## src/rtl/fb_seq_pkg.sv

```systemverilog
// Shared definitions for the bunch feedback sequencer: state encoding,
// the DSP add-window length and the default bunch spacing floor.
package fb_seq_pkg;

   localparam int FB_DSP_WINDOW   = 14;
   localparam int MIN_SPACING_DEF = 16;

   localparam logic [2:0] ST_IDLE   = 3'd0;
   localparam logic [2:0] ST_DELAY  = 3'd1;
   localparam logic [2:0] ST_STROBE = 3'd2;
   localparam logic [2:0] ST_GAP    = 3'd3;
   localparam logic [2:0] ST_FLUSH  = 3'd4;

   typedef enum logic [2:0] {
      IDLE   = ST_IDLE,
      DELAY  = ST_DELAY,
      STROBE = ST_STROBE,
      GAP    = ST_GAP,
      FLUSH  = ST_FLUSH
   } seq_state_e;

endpackage

```

## src/rtl/fb_seq_timer.sv

```systemverilog
// Loadable down-counter shared by the trigger delay and the inter-bunch gap.
// Load wins over decrement; the count holds once it reaches zero.
module fb_seq_timer #(
   parameter int W = 8
) (
   input  logic         clk,
   input  logic         rst,
   input  logic         load,
   input  logic [W-1:0] load_val,
   input  logic         dec,
   output logic [W-1:0] value,
   output logic         zero
);

   logic [W-1:0] cnt_q;
   logic [W-1:0] cnt_d;

   always_comb begin
      cnt_d = cnt_q;
      if (load) begin
         cnt_d = load_val;
      end else if (dec && (cnt_q != '0)) begin
         cnt_d = cnt_q - W'(1);
      end
   end

   always_ff @(posedge clk) begin
      if (rst) begin
         cnt_q <= '0;
      end else begin
         cnt_q <= cnt_d;
      end
   end

   assign value = cnt_q;
   assign zero  = (cnt_q == '0);

endmodule

```

## src/rtl/fb_bunch_sequencer.sv

```systemverilog
// Bunch-train sequencer for the charge*signal feedback DSP stage.
// Optional macro FB_SEQ_OVERRUN_CNT_EN adds a saturating overrun_cnt output.
module fb_bunch_sequencer
   import fb_seq_pkg::*;
#(
   parameter int DLY_W       = 16,
   parameter int SPC_W       = 8,
   parameter int NB_W        = 3,
   parameter int MIN_SPACING = MIN_SPACING_DEF
) (
   input  logic             clk,
   input  logic             rst,
   input  logic             trig,
   input  logic             cfg_enable,
   input  logic [DLY_W-1:0] cfg_delay,
   input  logic [SPC_W-1:0] cfg_spacing,
   input  logic [NB_W-1:0]  cfg_nbunch,
   output logic             bunch_strb,
   output logic             store_strb,
   output logic             delay_en,
   output logic [NB_W-1:0]  bunch_idx,
   output logic             busy,
`ifdef FB_SEQ_OVERRUN_CNT_EN
   output logic [15:0]      overrun_cnt,
`endif
   output logic             trig_overrun
);

   // The spacing floor must leave room for the full DSP add window.
   localparam int SPACING_FLOOR = (MIN_SPACING > FB_DSP_WINDOW) ? MIN_SPACING : FB_DSP_WINDOW + 1;
   localparam logic [SPC_W-1:0] MIN_SPC = SPC_W'(SPACING_FLOOR);

   seq_state_e       state_q, state_d;
   logic             trig_q;
   logic [SPC_W-1:0] spacing_q, spacing_d;
   logic [NB_W-1:0]  nbunch_q, nbunch_d;
   logic [NB_W-1:0]  idx_q, idx_d;

   logic             bunch_strb_q, bunch_strb_d;
   logic             store_strb_q, store_strb_d;
   logic             delay_en_q, delay_en_d;
   logic [NB_W-1:0]  bunch_idx_q, bunch_idx_d;
   logic             busy_q, busy_d;
   logic             trig_overrun_q, trig_overrun_d;

   logic             trig_event;
   logic             in_train;

   logic             dly_load, dly_dec, dly_zero;
   logic [DLY_W-1:0] dly_load_val, dly_value;
   logic             gap_load, gap_dec, gap_zero;
   logic [SPC_W-1:0] gap_load_val, gap_value;

   fb_seq_timer #(.W(DLY_W)) u_dly_timer (
      .clk      (clk),
      .rst      (rst),
      .load     (dly_load),
      .load_val (dly_load_val),
      .dec      (dly_dec),
      .value    (dly_value),
      .zero     (dly_zero)
   );

   fb_seq_timer #(.W(SPC_W)) u_gap_timer (
      .clk      (clk),
      .rst      (rst),
      .load     (gap_load),
      .load_val (gap_load_val),
      .dec      (gap_dec),
      .value    (gap_value),
      .zero     (gap_zero)
   );

   assign trig_event = trig & ~trig_q;
   assign dly_dec    = (state_q == DELAY);
   assign gap_dec    = (state_q == GAP);

   // Timers are loaded with N-1 / spacing-2 so that their zero flag marks the
   // last cycle of DELAY / GAP; the state then moves on at the next edge.
   always_comb begin
      state_d      = state_q;
      spacing_d    = spacing_q;
      nbunch_d     = nbunch_q;
      idx_d        = idx_q;
      dly_load     = 1'b0;
      dly_load_val = cfg_delay - DLY_W'(1);
      gap_load     = 1'b0;
      gap_load_val = spacing_q - SPC_W'(2);

      unique case (state_q)
         IDLE: begin
            if (trig_event && cfg_enable) begin
               spacing_d = (cfg_spacing < MIN_SPC) ? MIN_SPC : cfg_spacing;
               nbunch_d  = (cfg_nbunch == '0) ? NB_W'(1) : cfg_nbunch;
               idx_d     = '0;
               if (cfg_delay == '0) begin
                  state_d = STROBE;
               end else begin
                  state_d  = DELAY;
                  dly_load = 1'b1;
               end
            end
         end
         DELAY: begin
            if (dly_zero) begin
               state_d = STROBE;
            end
         end
         STROBE: begin
            state_d  = GAP;
            gap_load = 1'b1;
         end
         GAP: begin
            if (gap_zero) begin
               if (idx_q == nbunch_q - NB_W'(1)) begin
                  state_d = FLUSH;
               end else begin
                  state_d = STROBE;
                  idx_d   = idx_q + NB_W'(1);
               end
            end
         end
         FLUSH: begin
            state_d = IDLE;
         end
         default: begin
            state_d = IDLE;
         end
      endcase
   end

   // Outputs are a registered decode of the current state, one cycle behind it.
   always_comb begin
      in_train       = (state_q == STROBE) || (state_q == GAP);
      bunch_strb_d   = (state_q == STROBE);
      store_strb_d   = in_train;
      delay_en_d     = in_train && (idx_q != '0);
      bunch_idx_d    = in_train ? idx_q : '0;
      busy_d         = (state_q != IDLE);
      trig_overrun_d = trig_event && (state_q != IDLE);
   end

   always_ff @(posedge clk) begin
      if (rst) begin
         state_q        <= IDLE;
         trig_q         <= 1'b0;
         spacing_q      <= '0;
         nbunch_q       <= '0;
         idx_q          <= '0;
         bunch_strb_q   <= 1'b0;
         store_strb_q   <= 1'b0;
         delay_en_q     <= 1'b0;
         bunch_idx_q    <= '0;
         busy_q         <= 1'b0;
         trig_overrun_q <= 1'b0;
      end else begin
         state_q        <= state_d;
         trig_q         <= trig;
         spacing_q      <= spacing_d;
         nbunch_q       <= nbunch_d;
         idx_q          <= idx_d;
         bunch_strb_q   <= bunch_strb_d;
         store_strb_q   <= store_strb_d;
         delay_en_q     <= delay_en_d;
         bunch_idx_q    <= bunch_idx_d;
         busy_q         <= busy_d;
         trig_overrun_q <= trig_overrun_d;
      end
   end

   assign bunch_strb   = bunch_strb_q;
   assign store_strb   = store_strb_q;
   assign delay_en     = delay_en_q;
   assign bunch_idx    = bunch_idx_q;
   assign busy         = busy_q;
   assign trig_overrun = trig_overrun_q;

`ifdef FB_SEQ_OVERRUN_CNT_EN
   logic [15:0] ovr_cnt_q, ovr_cnt_d;

   always_comb begin
      ovr_cnt_d = ovr_cnt_q;
      if (trig_overrun_d && (ovr_cnt_q != 16'hFFFF)) begin
         ovr_cnt_d = ovr_cnt_q + 16'd1;
      end
   end

   always_ff @(posedge clk) begin
      if (rst) begin
         ovr_cnt_q <= '0;
      end else begin
         ovr_cnt_q <= ovr_cnt_d;
      end
   end

   assign overrun_cnt = ovr_cnt_q;
`endif

   // Timer sanity: the gap count never reaches the spacing, the delay timer idles at zero.
   assert property (@(posedge clk) disable iff (rst) (state_q == GAP) |-> (gap_value < spacing_q));
   assert property (@(posedge clk) disable iff (rst) (state_q != DELAY) |-> (dly_value == '0));

endmodule
```

## config.mk

```make
export PLATFORM = asap7
export DESIGN_NAME = fb_bunch_sequencer
export DESIGN_NICKNAME = d
export VERILOG_FILES = /design/src/rtl/fb_seq_pkg.sv /design/src/rtl/fb_seq_timer.sv /design/src/rtl/fb_bunch_sequencer.sv
export SDC_FILE = /design/constraint.sdc
export NUM_CORES = 1
export LEC_CHECK = 0
export BUFFER_PORTS_ARGS = -buffer_cell BUFx2_ASAP7_75t_R
export CORE_ASPECT_RATIO = 0.8
export CORE_UTILIZATION = 42
export CORNER = TC
export DETAILED_ROUTE_END_ITERATION = 6
export PLACE_DENSITY = 0.72
export SLEW_MARGIN = 20
export SYNTH_ARGS = -nofsm -noshare
export SYNTH_HDL_FRONTEND = slang
export SYNTH_HIERARCHICAL = 1
export SYNTH_MINIMUM_KEEP_SIZE = 0
export SYNTH_SLANG_ARGS = --single-unit
```

## constraint.sdc

```tcl
# times in ps, capacitances in fF
create_clock -name clk -period 1300 [get_ports clk]
set_clock_uncertainty 10 [all_clocks]
set_input_delay 195 -clock clk [delete_from_list [all_inputs] [get_ports clk]]
set_output_delay 195 -clock clk [all_outputs]
set_load 10 [all_outputs]
```

==> reports/metrics.yaml <==
worstHoldPathType: "register to register"
hold_viol: 0
dr_wl_m3_um: 361
clock_latency_ps: 59
worstHoldStart: "trig_q"
drt-m2-wl_um: 371
dpl_cell_area_um2: 51.2
grt_pass1_vias: 3180
area_delta_synth_final_pct: 7.16
syn_nets: 430
hold_buffers: 0
pin_count: 39
synth_area_um2: 48.4
power_leakage_nw: 44.8
cts_setup_buffers: 0
postCtsResizedCells: 0
die_y_um: 11.6
slew_viol_final: 0
place_inst: 486
power.total_w: 0.000235
worstHoldEndpoint: "trig_overrun"
design_area_um2: 51.9
critPathLaunchType: "input port"
io_buffers: 38
max_freq_mhz: 1630
n_fill_cell: 555
cts_root_buf: "BUFx4"
post-route-util_pct: 46.0
critPathKind: "input port to register"
grt_pass1_wl_um: 1400
ant_nets: 0
worst_ep_required_time_ps: 1345
drt_iter0_markers: 90
start_util_pct: 42.9
cts_made_buffers: 5
power.density_nw_per_um2: 4530
core_area_um2: 113
crit_arrival_ps: 659
tns_ps: 0
vias: 3484
fp-row-count: 35
busiest_layer: "M2"
rsz0062_at_grt: "no"
m2_usage_pct: 16.3
reg2reg_setup_slack_ps: 886
drive_above_1_share_pct: 34.5
viasPerCell: 7.07
synthCells: 399
cts_buffer_depth: 2
gp_congestion: 0.538
vdd_ir_drop_max_v: 0.00111
drt-wirelength-per-cell_um: 1.71
worstPathMaxFanout: 24
synth_warnings: 34
m4_usage_pct: 2.25
grt_max_degree: 25
antennaDiodeCount: 0
status: "completed"
timing.final.crit_period_ps: 614
fin_crit_sh_pct: 47.3
hold_depth: 1
cts_tree: "built"
track_usage_pct: 6.43
drc: 0
dr.pass1.iters: 4
clk_pin_slew_ps: 27
grt.overflow.total: 0
die_w_um: 14.0
cap_viol_max_count: 0
synth.avg_cell_area_um2: 0.121
endpoint_kind: "register"
instances_no_fill: 493
worst_pin_slew_ps: 173
wl_um: 841
setup_viol: 0
max-slew-margin-rel_pct: 46.0
use_m3_pct: 11.3
cts.sinks: 50
place.detailed.hpwl_um: 630
r2r_end: "u_dly_timer/value[5]"
reg2reg_depth: 7
cts.htree.levels: 2
critical_path.reg2reg.startpoint: "state_q[1]"
dieArea_um2: 163
dr_wl_m4_um: 82
nNetsFinal: 454
-- power breakdown --
group / switching, W / total, W / internal (W)
Combinational: 0.0000706 / 0.000134 / 0.0000632
Clock: 0.0000141 / 0.0000229 / 0.00000875
Sequential: 0.0000132 / 0.0000785 / 0.0000653
Total: 0.0000979 / 0.000235 / 0.000137
-- per-layer routing --
metal,vias to the layer above,share of wire [%]
M5,0,3.2
M6,0,0
M2,1849,44
M3,172,43
M1,1429,-
M7,-,0
M4,34,9.8
-- registers in the layout, summed over array words and instances, names as in the netlist --
| signal | cells |
|---|---|
| bunch_idx | 3 |
| bunch_strb | 1 |
| busy | 1 |
| delay_en | 1 |
| idx_q | 3 |
| nbunch_q | 3 |
| spacing_q | 8 |
| state_q | 3 |
| store_strb | 1 |
| trig_overrun | 1 |
| trig_q | 1 |
| u_dly_timer/value | 16 |
| u_gap_timer/value | 8 |
-- worst max-delay path, stage by stage --
cell and delay, ps:
BUFx2 20, OR5x1 57, OR3x1 55, OR4x1 57
OR4x1 47, AND2x2 52, INVx1 64, AND5x1 51
AO21x1 18, OA21x2 22, NOR2x1 11
-- area by class of cell --
type                            count  area (um2)  area share (%)
Tap cell                           70        2.04            3.93
Clock buffer                        6       0.627            1.21
Clock inverter                      1      0.0729           0.140
Inverter                           50        2.20            4.24
Multi-Input combinational cell    278        29.6            57.1
Sequential cell                    50        14.6            28.1
Timing Repair Buffer               38        2.77            5.34
-- through the flow --
step | hold WS (ps) | setup WS, ps
5_1_grt | 44.7 | 673
6_report | 43.1 | 686
4_1_cts | 43.4 | 689
3_3_place_gp | 42.9 | 633
3_5_place_dp | 43.7 | 628
2_1_floorplan | 41.9 | 738
-- how the worst max path moves through the flow --
stage	from	endpoint	slack, ps	cells after the start
finish	cfg_delay[3]	u_dly_timer/value[5]	686	11
global route	cfg_delay[3]	u_dly_timer/value[5]	673	11
CTS	cfg_delay[3]	u_dly_timer/value[5]	689	11
detailed placement	cfg_delay[3]	u_dly_timer/value[5]	628	11
global placement	cfg_delay[3]	u_dly_timer/value[5]	633	11
floorplan	cfg_delay[3]	u_dly_timer/value[13]	738	10
-- layout by cell type (no fill, tap or decap), types with 3 or more instances in the layout --
| master | count |
|---|---|
| AND2x2 | 23 |
| AND3x1 | 24 |
| AND4x1 | 15 |
| AND4x2 | 6 |
| AND5x1 | 9 |
| AO21x1 | 20 |
| AO221x1 | 3 |
| AOI211x1 | 5 |
| AOI21x1 | 8 |
| BUFx2 | 38 |
| BUFx4 | 5 |
| DFFHQNx1 | 50 |
| INVx1 | 49 |
| NAND2x1 | 21 |
| NAND3x1 | 5 |
| NOR2x1 | 21 |
| NOR3x1 | 3 |
| OA211x2 | 12 |
| OA21x2 | 29 |
| OAI21x1 | 10 |
| OR2x2 | 5 |
| OR3x1 | 22 |
| OR4x1 | 8 |
| XNOR2x2 | 19 |
| XOR2x2 | 3 |
Note: power is estimated with default switching activity, not from simulation.
